$ cat src/rtl/id_ex_stage_buf.sv
// id_ex_stage_buf: decode-to-execute stage with load-use hazard detection and a two-entry head/skid buffer.
module id_ex_stage_buf #(
  parameter int DATA_W = 32,
  parameter int REG_AW = 5,
  parameter int CTRL_W = 15,
  parameter int CNT_W  = 16
) (
  input  logic              clk,
  input  logic              rst,
  input  logic              in_valid,
  output logic              in_ready,
  input  logic [DATA_W-1:0] in_pc,
  input  logic [31:0]       in_instr,
  input  logic [CTRL_W-1:0] in_ctrl,
  input  logic [DATA_W-1:0] in_rega,
  input  logic [DATA_W-1:0] in_regb,
  input  logic              ex_mem_read,
  input  logic [REG_AW-1:0] ex_rd,
  input  logic              flush,
  input  logic              stop_debug,
  output logic              out_valid,
  input  logic              out_ready,
  output logic [CTRL_W-1:0] out_ctrl,
  output logic [DATA_W-1:0] out_pc,
  output logic [DATA_W-1:0] out_rega,
  output logic [DATA_W-1:0] out_regb,
  output logic [DATA_W-1:0] out_imm,
  output logic [DATA_W-1:0] out_jaddr,
  output logic [5:0]        out_opcode,
  output logic [REG_AW-1:0] out_rs,
  output logic [REG_AW-1:0] out_rt,
  output logic [REG_AW-1:0] out_rd,
  output logic              hazard_stall,
  output logic [CNT_W-1:0]  instr_cnt,
  output logic [CNT_W-1:0]  bubble_cnt
);
  // Only instr[31:11] is needed downstream; the immediate is already expanded at push.
  typedef struct packed {
    logic [CTRL_W-1:0] ctrl;
    logic [DATA_W-1:0] pc;
    logic [DATA_W-1:0] rega;
    logic [DATA_W-1:0] regb;
    logic [DATA_W-1:0] imm;
    logic [DATA_W-1:0] jaddr;
    logic [20:0]       fields;
  } entry_t;
  entry_t head, skid, in_e;
  logic head_valid, skid_valid, hazard, push, pop;
  logic [5:0] op;
  logic [15:0] imm16;
  logic [REG_AW-1:0] in_rs, in_rt;
  always_comb begin
    op = in_instr[31:26];
    imm16 = in_instr[15:0];
    in_rs = REG_AW'(in_instr[25:21]);
    in_rt = REG_AW'(in_instr[20:16]);
    in_e.ctrl = in_ctrl;
    in_e.pc = in_pc;
    in_e.rega = in_rega;
    in_e.regb = in_regb;
    in_e.imm = (op >= 6'd12 && op <= 6'd14) ? DATA_W'(imm16) :
               (op == 6'd15) ? DATA_W'({imm16, 16'h0000}) :
               {{(DATA_W-16){imm16[15]}}, imm16};
    in_e.jaddr = {in_pc[DATA_W-1:28], in_instr[25:0], 2'b00};
    in_e.fields = in_instr[31:11];
  end
  assign hazard = in_valid & ex_mem_read & (ex_rd != '0) & (ex_rd == in_rs | ex_rd == in_rt);
  assign hazard_stall = hazard;
  assign in_ready = rst & ~stop_debug & ~flush & ~hazard & ~skid_valid;
  assign out_valid = head_valid & ~stop_debug;
  assign push = in_valid & in_ready;
  assign pop = out_valid & out_ready;
  always_ff @(posedge clk or negedge rst) begin
    if (!rst) begin
      head_valid <= 1'b0;
      skid_valid <= 1'b0;
      head <= '0;
      skid <= '0;
      instr_cnt <= '0;
      bubble_cnt <= '0;
    end else begin
      head_valid <= ~flush & (push | (head_valid & ~(pop & ~skid_valid)));
      skid_valid <= ~flush & ((push & head_valid & ~pop) | (skid_valid & ~pop));
      if (pop & skid_valid) head <= skid;
      else if (push & (~head_valid | pop)) head <= in_e;
      if (push & head_valid & ~pop) skid <= in_e;
      instr_cnt <= instr_cnt + CNT_W'(pop & ~&instr_cnt);
      bubble_cnt <= bubble_cnt + CNT_W'(hazard & ~stop_debug & ~&bubble_cnt);
    end
  end
  assign out_ctrl = head.ctrl;
  assign out_pc = head.pc;
  assign out_rega = head.rega;
  assign out_regb = head.regb;
  assign out_imm = head.imm;
  assign out_jaddr = head.jaddr;
  assign out_opcode = head.fields[20:15];
  assign out_rs = REG_AW'(head.fields[14:10]);
  assign out_rt = REG_AW'(head.fields[9:5]);
  assign out_rd = REG_AW'(head.fields[4:0]);
endmodule

$ cat config.mk
export PLATFORM = ihp-sg13g2
export DESIGN_NAME = id_ex_stage_buf
export DESIGN_NICKNAME = d
export VERILOG_FILES = /design/src/rtl/id_ex_stage_buf.sv
export SDC_FILE = /design/constraint.sdc
export NUM_CORES = 1
export LEC_CHECK = 0
export BUFFER_PORTS_ARGS = -buffer_cell sg13g2_buf_2
export CORE_MARGIN = 20
export CORE_UTILIZATION = 55
export DETAILED_ROUTE_END_ITERATION = 7
export GPL_ROUTABILITY_DRIVEN = 0
export PLACE_DENSITY = 0.86
export SLEW_MARGIN = 10
export SYNTH_ARGS = -nofsm -noshare
export SYNTH_HDL_FRONTEND = slang
export SYNTH_SLANG_ARGS = --single-unit
$ cat constraint.sdc
create_clock -name clk -period 1.7 [get_ports clk]
set_input_delay 0.34 -clock clk [delete_from_list [all_inputs] [get_ports clk]]
set_output_delay 0.34 -clock clk [all_outputs]
set_load 0.01 [all_outputs]
# After elaboration in Yosys (flattened, before gate mapping)
# Cells that the tools add are included.
# totals
ff_bits	424
output_inout_bits	231
in_bits	155
# classes
magnitude_cmp	2
n_reduce_logical	7
addsub	2
eq_ne	3
bitwise	34
n_mux	4
# op_table
cell	n
196-bit two-way mux	2
32-bit two-way mux	1
16-bit AND reduction	2
31-bit two-way mux	1
1-bit AND	20
16-bit by 1-bit adder with 16-bit output	1
16-bit adder	1
1-bit by 16-bit AND with 16-bit output	1
16-bit by 1-bit AND with 16-bit output	1
1-bit inverter with 16-bit output	1
5-bit == test	2
1-bit inverter	7
6-bit by 4-bit == test with 1-bit output, second input constant	1
6-bit by 4-bit >= comparator with 1-bit output, second input constant	1
6-bit by 4-bit <= comparator with 1-bit output, second input constant	1
5-bit nonzero test	1
1-bit bitwise OR	4
1-bit logical NOT	2
2-bit nonzero test	1
1-bit logical AND	1

# Depth between registers and ports, before layout
# Gate-level depths: netlist of the first run.
# logic_depth
depth_word	11
depth_mapped	10
ltp_nobuf	6

# Worst setup path before layout of the first run
# OpenSTA, ideal clock, no wires.
# synth_path
path_type	input to output
startpoint	input port in_instr[22]
endpoint	output port in_ready
stages	7
slack_ps	292
path_buffers	2
t_arrival_ps	1068
path_cell_list	xor2_1 > nor3_1 > a22oi_1 > buf_4 > nand2b_1 > buf_1 > and4_1
# synth_via
elab_chain_cells	6
# synth_lines
element	line	source
start: declaration	13	input logic [31:0] in_instr,
5-bit == test	67	assign hazard = in_valid & ex_mem_read & (ex_rd != '0) & (ex_rd == in_rs | ex_rd == in_rt);
1-bit bitwise OR	67	
1-bit AND	67	
1-bit inverter	69	assign in_ready = rst & ~stop_debug & ~flush & ~hazard & ~skid_valid;
1-bit AND (2 in series)	69	
end: declaration	11	output logic in_ready,
# Every way passes these cells.

# Final worst setup path of the first run
# layout_path
startpoint	input port in_instr[19]
endpoint	output port in_ready
# Same word-level chain as after synthesis.

==> flow_results.org, run 1 <==
** CTS
- Number of hold buffers added after CTS :: 0
- Depth of the CTS H-tree :: 3
- CTS placed an instance of buf_8 at the clock tree root.
- Clock-pin slew was measured on the worst setup and hold paths at 0.03 ns.
- Clock Path Buffers :: 3
- The clock reaches the later pin of the worst-skew pair after 0.32 ns.
- TritonCTS built the clock tree.
- # clock sinks :: 384
- Clock buffer count from CTS :: 57

** Global route
- First-pass GRT wire length :: 95.39 mm
- The initial antenna violation count is 0.
- Aggregate global-route resource usage :: 0.1039
- Number of global-route vias before repair :: 12390
- Maximum number of pins on one net before global-route repair :: 9
- Global routing finished with a remaining overflow of 0.

** Finish
- 0 antenna diodes ended up in the layout.
- Layout filler cell count :: 2299
- Measured on the finished design, the core utilization comes to 0.6859.
- Of the cells placed in the final design, the portion with a size suffix greater than 1 is 0.2884.
- Nets@finish :: 1967
- Compared with the post-synthesis result, the final layout area differs by 21.32%.

** Worst setup path
- Crit path top cell by count :: buf_2
- Endpoint class of the critical path :: output port
- The critical path contains buffers and inverters numbering 3 combined.
- Worst flop-to-flop path endpoint :: instr_cnt[10]
- The worst setup path is launched from an input pin.
- The startpoint identified for the worst register-to-register timing path is head_valid.
- The worst register-to-register path has a depth of 6.
- Startpoint-to-endpoint class of the critical path :: input pin to output port
- In this run the register-to-register setup slack is 0.23 ns.
- In this run the worst setup path terminates at in_ready.
- Dominant delay contributor by cell family on the critical path :: simple AND/OR/NAND/NOR gates
- Walking the worst path, the cells encountered are buf_2 > xor2_1 > nor3_1 > a22oi_1 > buf_1 > nand2b_2 > and4_1 > buf_2.
- Max FO, Critical Path :: 4
- Crit path DAT :: 1.24 ns
- Critical-path cell with the highest stage delay :: nand2b_2
- The critical path starts at in_instr[19].
- CP Data Required Time :: 1.36 ns
- Counting buffers and inverters, the worst setup path is 8 cells deep.
- Critical Path Max Stage Delay :: 0.15 ns

** Floorplan
- DIE WIDTH :: 280.5 µm
- Number of well-tap cells placed :: 0
- Initial cell density of the core :: 0.5654
- During I/O placement, the number of pins put on the boundary was 386.
- Count of standard-cell rows :: 62
- Overall die area :: 0.07865 mm²
- The floorplan step defined a core boundary enclosing 0.05625 mm².
- From bottom edge to top edge, the die measures 280.5 µm.

** Power and ir drop
- Sequential fraction of design power :: 0.600
- Peak ir drop on the vdd network :: 8999 µV
- For this design the static power due to leakage is 1453 nW.
- Of the total power, combinational logic draws 0.118.
- Cell internal power was estimated by the tool at 0.02035 W.
- Clk network pwr share :: 0.281
- PwrDens :: 642.5 mW/mm²
- Summed over all nets, the switching power comes to 0.004431 W.
- Of the total power, the share spent switching nets is 0.1788.
- Overall power after layout :: 0.02479 W

** Synth
- In the synthesized netlist, the number of instances is 1264.
- Sequential cell area fraction in the yosys report :: 0.5916
- In this run, synthesis produced a sequential element count of 384.
- The cell area that synthesis handed to floorplanning was 0.03180 mm².
- Post-synthesis area per instance :: 25.16 µm²
- For this run, the number of Yosys warnings is 1.
- Unique masters post-synth :: 32

** Timing
- The clock arrives with 0.008514 ns of skew.
- Worst slew margin :: 0.8654
- Portion of the clock cycle consumed by the worst path in the final layout :: 0.9286
- Derived from the worst setup path, the maximum achievable clock frequency is 0.6334 GHz.
- The max-fanout violation count came to 0.
- Tmin final :: 1.579 ns
- For the pin with the worst max-slew slack, the measured transition is 0.3375 ns.
- The max-slew violation total from the final report came to 0.
- Final setup violation count :: 0
- RSZ-0062 raised after global routing :: false
- The final hold violation count came to 0.

** Drt
- The pre-antenna-repair detailed-routing pass consisted of 4 iterations.
- Final WL :: 64.87 mm
- After detailed routing, the average wire length per cell comes to 35.84 µm.
- Number of vias after detailed routing :: 11420
- Drt drc :: 0
- After detailed routing, the number of vias per cell comes to 6.309.
- Count of antenna-violating nets left after detailed routing :: 0
- Number of DRC markers after the initial detailed-route iteration :: 434

** Placement
- Detailed placement finished with a half-perimeter wire length of 50.74 mm.
- In this run the tool buffered the top-level ports with 383 buffer cells.

** Worst hold path
- Hold crit path type :: input pin to flop
- Along the worst hold path, the cell count comes to 2.

** Run
- The tool flagged a number of max-cap violations equal to 0.

** Run status
- The flow ran to the end, and the final reports show no timing, DRC or antenna violations.
-- per-stage QoR --
step | hold WS (ns) | area [µm²] | setup TNS, ns | cells | setup WS [ns]
2_1_floorplan | 0.2800 | 31810 | 0 | 1265 | 0.2919
6_report | 0.2186 | 38580 | 0 | 1810 | 0.1213
3_5_place_dp | 0.2940 | 36180 | -3.710 | 1752 | -0.07800
5_1_grt | 0.1752 | 38580 | 0 | 1810 | 0.01571
4_1_cts | 0.1793 | 38570 | 0 | 1809 | 0.02736
3_3_place_gp | 0.2831 | 36180 | -2.659 | 1752 | -0.04501
-- cell type report --
type	count	area, µm²	share of cell area
sequential	384	18810	0.4876
multi-input combinational	745	11440	0.2965
timing repair buffer	593	5764	0.1494
clock buffer	57	2390	0.06194
inverter	29	157.9	0.004092
tie	2	14.52	0.0003763
-- state kept, by name (all words and copies together) (netlist names) --
signal,count
skid_valid,1
out_jaddr,12
out_ctrl,15
out_imm,32
out_pc,31
bubble_cnt,16
head_valid,1
out_opcode,6
out_rt,5
out_rega,32
instr_cnt,16
out_rd,5
skid,175
out_regb,32
out_rs,5
-- worst min path at each step --
stage	startpoint	endpoint	slack, ns
2_1_floorplan	skid[69]	skid[69]	0.28
3_3_place_gp	instr_cnt[13]	instr_cnt[13]	0.28
3_5_place_dp	instr_cnt[14]	instr_cnt[14]	0.29
4_1_cts	in_ctrl[1]	skid[182]	0.18
5_1_grt	in_ctrl[1]	skid[182]	0.18
6_report	in_ctrl[1]	skid[182]	0.22
-- worst reg2reg max path, stage by stage, from the launching register on --
cell,delay [ns]
dfrbpq_1,0.22
nand3b_1,0.15
buf_1,0.17
nor2_1,0.12
nor2b_1,0.34
nand4_1,0.22
xnor2_1,0.13
-- cell usage after synthesis, drive strengths merged --
cell type	number	share of area
nor2	14	0.0032
and4	4	0.0019
mux2	486	0.28
a21o	2	0.00080
a22oi	32	0.011
dfrbpq	384	0.59
tielo	1	0.00023
buf	105	0.044
nor4	10	0.0038
nor2b	19	0.0054
xor2	25	0.011
nor3	25	0.0071
o21ai	16	0.0046
nand4	11	0.0038
inv	29	0.0050
or4	2	0.00091
or2	6	0.0017
nand2b	2	0.00057
nand3b	1	0.00040
nand3	10	0.0029
nand2	39	0.0089
and3	1	0.00040
a21oi	6	0.0019
or3	1	0.00046
and2	22	0.0063
xnor2	11	0.0050
-- routing by layer --
metal   GRT usage  routed length [µm]  vias to the layer above
Metal1          -                   -                     5861
Metal2     0.2495               34070                     5430
Metal3     0.1733               30160                      127
Metal4          0                 631                        2
Metal5          0                   8                        -
-- power by group through the flow --
stage	Sequential, W	Combinational, W	Clock [W]
floorplan	0.0150	0.00119	0
global placement	0.0149	0.00285	0
detailed placement	0.0150	0.00293	0
CTS	0.0149	0.00296	0.00701
global route	0.0150	0.00314	0.00731
finish	0.0149	0.00293	0.00697
-- timing repair --
| action | CTS | global route |
|---|---|---|
| setup endpoints to repair | 0 | 2 |
| gates resized for setup | 0 | 1 |
| setup buffers | 0 | 1 |
-- cell usage in the layout (no fill, tap or decap), drive strengths merged --
master	count
xnor2	11
nand3b	1
nand3	10
inv	29
and4	4
or4	2
a21oi	6
buf	650
a21o	2
dfrbpq	384
and2	22
or2	6
or3	1
xor2	25
nand2	39
and3	1
o21ai	16
nand2b	2
nor4	10
mux2	486
a22oi	32
nor3	25
nand4	11
tielo	2
nor2	14
nor2b	19
-- cell families (layout without fill, tap and decap cells) --
logic type | Yosys count | in the layout | synth area share
compound gates | 56 | 56 | 0.01816
buf+inv | 134 | 679 | 0.04862
xor+xnor | 36 | 36 | 0.01643
flops | 384 | 384 | 0.5916
mux | 486 | 486 | 0.2773
other cells | 1 | 2 | 0.0002282
simple gates | 167 | 167 | 0.04765
Power figures use the tool's default switching activity.
==> inputs of run 2 (changes only) <==
--- a/config.mk
+++ b/config.mk
@@ -7,10 +7,10 @@
 export LEC_CHECK = 0
 export BUFFER_PORTS_ARGS = -buffer_cell sg13g2_buf_2
 export CORE_MARGIN = 20
-export CORE_UTILIZATION = 55
+export CORE_UTILIZATION = 50
 export DETAILED_ROUTE_END_ITERATION = 7
 export GPL_ROUTABILITY_DRIVEN = 0
-export PLACE_DENSITY = 0.86
+export PLACE_DENSITY = 0.82
 export SLEW_MARGIN = 10
 export SYNTH_ARGS = -nofsm -noshare
 export SYNTH_HDL_FRONTEND = slang
==> constraint.sdc (replaced) <==
create_clock -name clk -period 1.4 [get_ports clk]
set_input_delay 0.28 -clock clk [delete_from_list [all_inputs] [get_ports clk]]
set_output_delay 0.28 -clock clk [all_outputs]
set_load 0.01 [all_outputs]
==> run 2 against run 1 <==
  * Worst hold slack got worse by 0.064 ns
  * Power increased by 22%
  * Die area increased by 8.5%
  * First-iteration DRC count increased by 4.6%
  * Combinational power increased by 23%
  * The run now ends with negative setup slack unresolved
  * Global-route usage decreased by 0.73 points
  * Highest routed layer unchanged
==> flow_results.org, run 2 (synthesis results as in run 1) <==
** Global route
- The initial antenna violation count was 0 (unchanged).
- The leftover overflow at the end of global routing was 0 (unchanged).
- The largest net degree at the start of global routing is 9 (unchanged).
- Number of global-route vias before repair :: 12640 (+2.0%)
- First-pass GRT wire length :: 96.21 mm (+0.86%)
- Aggregate global-route resource usage :: 0.09657 (-0.007321)

** CTS
- Depth of the CTS H-tree :: 3 (unchanged)
- The number of clock sinks came to 384 (unchanged).
- The number of buffers created by CTS is 57 (unchanged).
- The later-pin clock latency in the skew report was 0.32 ns (about the same).
- Clock tree synthesis selected as its root buffer the cell buf_8.
- Clock Path Buffers :: 3 (unchanged)
- Number of hold buffers added after CTS :: 0 (unchanged)
- TritonCTS built the clock tree.
- Clock slew at reported path FFs :: 0.03 ns (about the same)

** Worst setup path
- Cells along the critical path :: buf_8 > xor2_1 > nor3_2 > a22oi_1 > nand2b_2 > and4_1 > buf_2
- CP Data Required Time :: 1.12 ns (-0.24 ns)
- The maximum single-stage delay on the critical path came to 0.20 ns (+0.05 ns).
- The critical path is of the input pin to output port type.
- Count of cells along the worst register-to-register path :: 7 (+1)
- The maximum fanout encountered on the critical timing path came to 3 (-1).
- Start of the worst register-to-register path :: head_valid
- Critical Path Source Type :: input pin
- In this run the critical register-to-register path is captured at out_pc[19].
- The arrival time at the worst endpoint came to 1.15 ns (-0.09 ns).
- Setup slack, reg-to-reg :: 0.01 ns (-0.22 ns)
- Among all stages on the critical path, the largest delay is contributed by and4_1.
- Endpoint class of the critical path :: output port

** Finish
- Commonest non-fill, non-tap cell in the layout :: mux2_1
- Antenna diode instance count :: 0 (unchanged)
- The number of nets in the finished design came to 2026 (+3.0%).
- Share of post-route cells with drive strength above 1 :: 0.3039 (+0.01551)
- The cell area after layout is 0.03997 mm² (+3.6%).
- Compared with the post-synthesis result, the final layout area differs by 25.70%.
- Flip-flop count of the largest register after layout :: 175 (unchanged)
- Number of non-filler instances in the completed layout :: 1869 (+3.3%)
- Most frequent cells in the layout :: mux2_1 (486), buf_2 (402), dfrbpq_1 (383)
- skid holds more flip-flops than any other register.

** Power and ir drop
- The largest vdd supply drop came to 11010 µV (+22%).
- Cell leakage power :: 1806 nW (+24%)
- Overall power after layout :: 0.03013 W (+22%)
- PwrDens :: 753.8 mW/mm² (+17%)

** Floorplan
- DIE WIDTH :: 292.2 µm (+4.2%)
- Core area :: 0.06287 mm² (+12%)
- The die footprint is 0.08537 mm² (+8.5%).
- The I/O pin count came to 386 (unchanged).
- Count of standard-cell rows :: 66 (+6.5%)
- The inserted tap cell count was 0 (unchanged).
- The effective utilization at floorplan is 0.5058 (-0.05955).
- The die extent in y was 292.2 µm (+4.2%).

** Run status
- Status :: complete, but fails checks
- The final reports fail on negative setup slack.

** Timing
- The final critical-path setup slack came to -0.03405 ns (-0.1554 ns).
- The final hold violation count came to 0 (unchanged).
- Fin Clk Skew :: 0.01189 ns (+0.003374 ns)
- Maximum operating frequency :: 0.6973 GHz
- Tmin final :: 1.434 ns
- RSZ-0062 raised after global routing :: true
- Of the available clock period, the critical path in the final layout requires 1.024.
- The number of failing setup endpoints in the final timing report came to 1 (+1).
- Final Max Tran Viols :: 0 (unchanged)
- Actual slew at the worst max-slew pin :: 0.2689 ns (-0.06858 ns)
- The smallest hold slack came to 0.1547 ns (-0.06397 ns).
- Number of max-fanout violations in the final report :: 0 (unchanged)
- The normalized max-slew margin came to 0.8927 (+0.02735).

** Drt
- Avg Vias per Cell :: 6.145 (-2.6%)
- Number of detailed-route iterations in the first pass :: 4 (unchanged)
- The starting DRC count in detailed routing was 454 (+4.6%).
- The wire length reported by the detailed router came to 64.78 mm (-0.13%).
- The residual DRC count was 0 (unchanged).
- The number of nets with antenna violations after detailed routing was 0 (unchanged).
- The detail-routed net length per standard cell is 34.66 µm (-3.3%).
- Number of vias after detailed routing :: 11490 (+0.57%)

** Placement
- The count of input and output buffers came to 383 (unchanged).
- Number of cells after detailed placement :: 1802 (+2.9%)
- The half-perimeter wire length after detailed placement was 51.53 mm (+1.6%).
- The area after detailed placement came to 0.03709 mm² (+2.5%).

** Run
- Max_cap viols :: 0 (unchanged)

** Worst hold path
- The startpoint identified for the worst hold timing path is in_rega[1].
- Hold crit path type :: input pin to flop
- For hold timing, the worst endpoint is skid[118].
- The count of cells along the worst hold path is 2 (unchanged).
run 2: cell types whose count changed in the layout (fill, tap and decap cells not counted):
cell	change
buf_2	-9
buf_4	+2
dfrbpq_2	+1
buf_8	+39
inv_2	+2
nor3_2	+3
dfrbpq_1	-1
buf_1	+19
nor3_1	-3
inv_1	-2
buf_16	+8
run 2: critical path, delay by kind of cell:
kind / cells / cell delay [ns]
AO/OA/AOI/OAI: 1 / 0.16
XOR/XNOR: 1 / 0.12
buffers and inverters: 2 / 0.16
AND/OR/NAND/NOR: 3 / 0.42
run 2: worst max path at each step:
stage	startpoint	endpoint	depth (start not counted)	slack, ns
floorplan	in_instr[16]	skid[100]	9	0.07
global placement	ex_rd[1]	skid[116]	8	-0.22
detailed placement	ex_rd[1]	skid[9]	9	-0.27
CTS	ex_rd[3]	in_ready	7	0.0002
global route	ex_rd[3]	in_ready	7	-0.09
finish	ex_rd[0]	in_ready	7	-0.03
run 2: layout make-up:
| type | instances | area (µm²) |
|---|---|---|
| Clock buffer | 57 | 2390 |
| Timing Repair Buffer | 652 | 7132 |
| Multi-Input combinational cell | 745 | 11460 |
| Inverter | 29 | 161.5 |
| Sequential cell | 384 | 18810 |
| Fill cell | 2771 | 22900 |
| Tie cell | 2 | 14.52 |
run 2: per-layer routing:
| metal | wire length (µm) | share of wire | up-vias | global-route usage |
|---|---|---|---|---|
| Metal2 | 32400 | 0.50 | 5301 | 0.2213 |
| Metal4 | 858 | 0.013 | 3 | 0.0001515 |
| Metal1 | - | - | 5993 | - |
| Metal5 | 13 | 0.00020 | - | 0 |
| Metal3 | 31510 | 0.49 | 188 | 0.1695 |
run 2: report_power, final:
part | internal [W] | switching, W | total (W)
logic | 0.00204 | 0.00155 | 0.00359
registers | 0.0173 | 0.000758 | 0.0181
clock network | 0.00543 | 0.00305 | 0.00848
run 2: per-stage QoR:
stage                     worst slack [ns]    util  setup TNS, ns
final                             -0.03405  0.6358       -0.03405
after global routing              -0.08811  0.6358         -3.988
after CTS                        0.0001964  0.6305              0
after detailed placement           -0.2742  0.5900         -82.57
after global placement             -0.2156  0.5900         -57.18
after floorplan                    0.07388       -              0
run 2: timing repair:
item,4_1_cts,5_1_grt
gates resized for setup,10,27
pin swaps,10,9
gates cloned,0,0
setup endpoints to repair,2,211
setup buffers,6,6
==> inputs of run 3 (changes only) <==
--- a/config.mk
+++ b/config.mk
@@ -5,12 +5,15 @@
 export SDC_FILE = /design/constraint.sdc
 export NUM_CORES = 1
 export LEC_CHECK = 0
+export ABC_AREA = 1
 export BUFFER_PORTS_ARGS = -buffer_cell sg13g2_buf_2
 export CORE_MARGIN = 20
 export CORE_UTILIZATION = 50
 export DETAILED_ROUTE_END_ITERATION = 7
 export GPL_ROUTABILITY_DRIVEN = 0
+export GPL_TIMING_DRIVEN = 1
 export PLACE_DENSITY = 0.82
+export SKIP_CTS_REPAIR_TIMING = 1
 export SLEW_MARGIN = 10
 export SYNTH_ARGS = -nofsm -noshare
 export SYNTH_HDL_FRONTEND = slang
==> run 3 against run 2 <==
  * The run still ends with negative setup slack unresolved
  * Synthesized cell count grew 44%
  * Sequential share of layout area shrank 4.9 points
  * Non-clock buffer count grew 142
  * Utilization grew 8.6 points
  * Sequential power shrank 2%
  * Critical path depth grew 9
  * Worst hold slack lost 0.039 ns
  * Largest cell class unchanged
  * Largest power group unchanged
==> flow_results.org, run 3 <==
** CTS
- Depth of the CTS H-tree :: 3 (unchanged)
- Clock Path Buffers :: 3 (unchanged)
- The number of clock sinks came to 384 (unchanged).
- Clock latency of the later-clocked register in the worst-skew pair :: 0.33 ns (about the same)
- The number of buffers created by CTS came to 57 (unchanged).
- CTS tree :: built
- Clock root buffer :: buf_8
- The register clock-pin slew on the reported worst setup and hold paths was 0.03 ns (about the same).

** Synth
- After synthesis, the most frequently instantiated cells are dfrbpq_1 (384), a21oi_1 (229), nand2_1 (228).
- Synth warnings :: 1 (unchanged)
- Basic-gate share of the synthesized area counting and, or, nand and nor cells :: 0.1263 (+0.07867)
- After synthesis, the largest family of logic cells by area is compound AO/OA/AOI/OAI gates.
- Predominant post-synthesis flop cell :: dfrbpq_1
- Synthesized area :: 0.03179 mm² (about the same)
- The compound-gate portion of the synthesized area is 0.1297 (+0.1116).
- Post-synthesis area per instance :: 17.43 µm² (-31%)
- Area share of xor/xnor cells in the synthesized design :: 0.01324 (-0.003191)
- The share of synthesized area spent on multiplexers is 0.05879 (-0.2185).
- Top area cells in the synthesized netlist :: dfrbpq_1 (59%), a21oi_1 (6.5%), o21ai_1 (6.4%)
- Among all cell types in the netlist, the one instantiated most often is dfrbpq_1.
- Instance count of the mapped netlist :: 1824 (+44%)
- The largest total area in the synthesized netlist belongs to dfrbpq_1.
- Sequential cell area fraction in the yosys report :: 0.5918 (about the same)
- Portion of synthesized cell area occupied by the leading cell type :: 0.5918 (about the same)
- The flip-flop and latch count after synthesis is 384 (unchanged).
- The number of distinct standard cells referenced by the synthesized netlist is 29 (-9.4%).

** Timing
- Actual slew at the worst max-slew pin :: 0.2643 ns (-0.004686 ns)
- The normalized max-slew margin came to 0.8946 (+0.001868).
- Final-layout worst hold slack :: 0.1157 ns (-0.03892 ns)
- The max-fanout violation count is 0 (unchanged).
- The max-slew violation total from the final report came to 0 (unchanged).
- Setup repair after global routing could not meet its margin everywhere.
- The final hold violation count was 0 (unchanged).
- Tmin final :: 1.577 ns (+0.1428 ns)
- The final critical-path setup slack is -0.1769 ns (-0.1428 ns).
- Fin Clk Skew :: 0.01518 ns (+0.003291 ns)
- The part of the cycle the worst path needs was 1.126 (+0.1020).
- The achievable frequency is 0.6342 GHz (-9.1%).
- Final setup violation count :: 298 (+297)

** Floorplan
- Count of standard-cell rows :: 65 (-1.5%)
- The I/O pin count is 386 (unchanged).
- Overall die area :: 0.08535 mm² (about the same)
- Vertical extent of the die :: 292.1 µm (about the same)
- The inserted tap cell count was 0 (unchanged).
- Core area :: 0.06180 mm² (-1.7%)
- Initial cell density of the core :: 0.5144 (+0.008586)
- The width of the die was 292.1 µm (about the same).

** Worst hold path
- The count of cells along the worst hold path came to 2 (unchanged).
- Worst min-delay path startpoint :: flush
- In this run the worst hold path is classified as input pin to flop.

** Worst setup path
- Startpoint-to-endpoint class of the critical path :: input pin to flop
- The slowest stage of the critical path is the nor4_2 cell.
- The maximum fanout encountered on the critical timing path was 8 (+5).
- Endpoint class of the critical path :: flop
- Worst setup path endpoint :: out_regb[19]
- Critical path origin :: ex_rd[3]
- Crit path top cell by count :: nand2_2
- The maximum single-stage delay on the critical path was 0.18 ns (-0.02 ns).
- Count of cells along the worst register-to-register path :: 10 (+3)
- The startpoint identified for the worst register-to-register timing path is skid_valid.
- The worst setup path is launched from an input pin.
- CP Data Required Time :: 1.57 ns (+0.45 ns)
- The setup slack on the worst flop-to-flop path is -0.12 ns (-0.13 ns).
- Worst flop-to-flop path endpoint :: out_regb[19]
- The arrival time at the worst endpoint is 1.74 ns (+0.59 ns).
- Cells along the critical path :: buf_8 > xnor2_1 > nand2_2 > nor2_2 > nand2_2 > nand2_2 > nand2_2 > inv_2 > nor4_2 > nand2_2 > a21oi_2 > buf_8 > buf_16 > buf_4 > nor2_1 > a21oi_1

** Power and ir drop
- The final total power was 0.03018 W (+0.15%).
- PwrDens :: 677.0 mW/mm² (-10%)
- Peak ir drop on the vdd network :: 7908 µV (-28%)
- The leakage dissipation was 1607 nW (-11%).

** Drt
- The post-detailed-route via-to-cell ratio was 6.339 (+3.2%).
- Final WL :: 86.79 mm (+34%)
- Count of antenna-violating nets left after detailed routing :: 0 (unchanged)
- The residual DRC count was 0 (unchanged).
- The total via count after detailed routing came to 16120 (+40%).
- Number of DRC markers after the initial detailed-route iteration :: 1224 (+170%)
- Number of detailed-route iterations in the first pass :: 4 (unchanged)
- The detail-routed net length per standard cell was 34.14 µm (-1.5%).

** Finish
- Ranked by flip-flop count, first place goes to skid.
- Layout filler cell count :: 2287 (-17%)
- Most frequent cells in the layout :: buf_2 (423), dfrbpq_1 (381), o21ai_1 (223)
- The flip-flop count of the largest register, all copies and words added came to 175 (unchanged).
- Commonest non-fill, non-tap cell in the layout :: buf_2
- Antenna diode instance count :: 0 (unchanged)
- The area growth from synthesis to layout is 40.23%.
- Nets@finish :: 2699 (+33%)
- Share of post-route cells with drive strength above 1 :: 0.3391 (+0.03520)
- Final core utilization :: 0.7213 (+0.08553)

** Run status
- The final reports fail on negative setup slack.
- Status :: complete, but fails checks

** Global route
- The number of global-route vias before repair is 15040 (+19%).
- The overall track demand over capacity in global routing was 0.1071 (+0.01057).
- First-pass GRT wire length :: 108.2 mm (+12%)
- The initial antenna violation count came to 0 (unchanged).
- Global route overflow :: 0 (unchanged)
- Maximum number of pins on one net before global-route repair :: 9 (unchanged)

** Placement
- The pre-CTS worst setup slack was -0.5342 ns (-0.2600 ns).
- DPL Wire Length :: 57.82 mm (+12%)
- Number of input and output port buffers inserted :: 383 (unchanged)

** Run
- Max_cap viols :: 0 (unchanged)
[run 3: cell families after synthesis]
| family | Yosys count |
|---|---|
| AO/OA/AOI/OAI | 454 |
| XOR/XNOR | 29 |
| multiplexers | 103 |
| flip-flops | 384 |
| buffers and inverters | 329 |
| AND/OR/NAND/NOR | 524 |
| other | 1 |
[run 3: power by group]
part | switching (W) | total (W) | internal [W]
Sequential | 0.000798 | 0.0177 | 0.0169
Combinational | 0.00200 | 0.00383 | 0.00183
Clock | 0.00320 | 0.00864 | 0.00543
[run 3: critical path: cells and delay by family]
family | cells | cell delay (ns)
AND/OR/NAND/NOR | 8 | 0.60
buffers and inverters | 5 | 0.45
AO/OA/AOI/OAI | 2 | 0.29
XOR/XNOR | 1 | 0.11
[run 3: how the worst min path moves through the flow]
stage | to
floorplan | head_valid
global placement | instr_cnt[13]
detailed placement | instr_cnt[7]
CTS | head_valid
global route | head_valid
finish | head_valid
[run 3: final cells by class]
| class | count | area (µm²) | area share |
|---|---|---|---|
| Sequential cell | 384 | 18820 | 0.4221 |
| Multi-Input combinational cell | 1110 | 11210 | 0.2515 |
| Timing Repair Buffer | 794 | 11080 | 0.2485 |
| Clock buffer | 57 | 2390 | 0.05360 |
| Inverter | 195 | 1067 | 0.02393 |
| Tie cell | 2 | 14.52 | 0.0003256 |
[run 3: per-layer routing]
metal,up-vias,global-route usage,wire (µm)
Metal1,7679,-,-
Metal2,7736,0.2572,45850
Metal3,697,0.1781,36930
Metal4,3,0.001212,3986
Metal5,-,0,18
[run 3: per-stage QoR]
step | instances | instance area (µm²) | setup TNS [ns]
4_1_cts | 2492 | 40130 | -6.356
3_5_place_dp | 2435 | 37740 | -119.08
5_1_grt | 2542 | 44580 | -36.08
3_3_place_gp | 2432 | 37720 | -92.23
2_1_floorplan | 1825 | 32510 | -12.12
6_report | 2542 | 44580 | -14.18
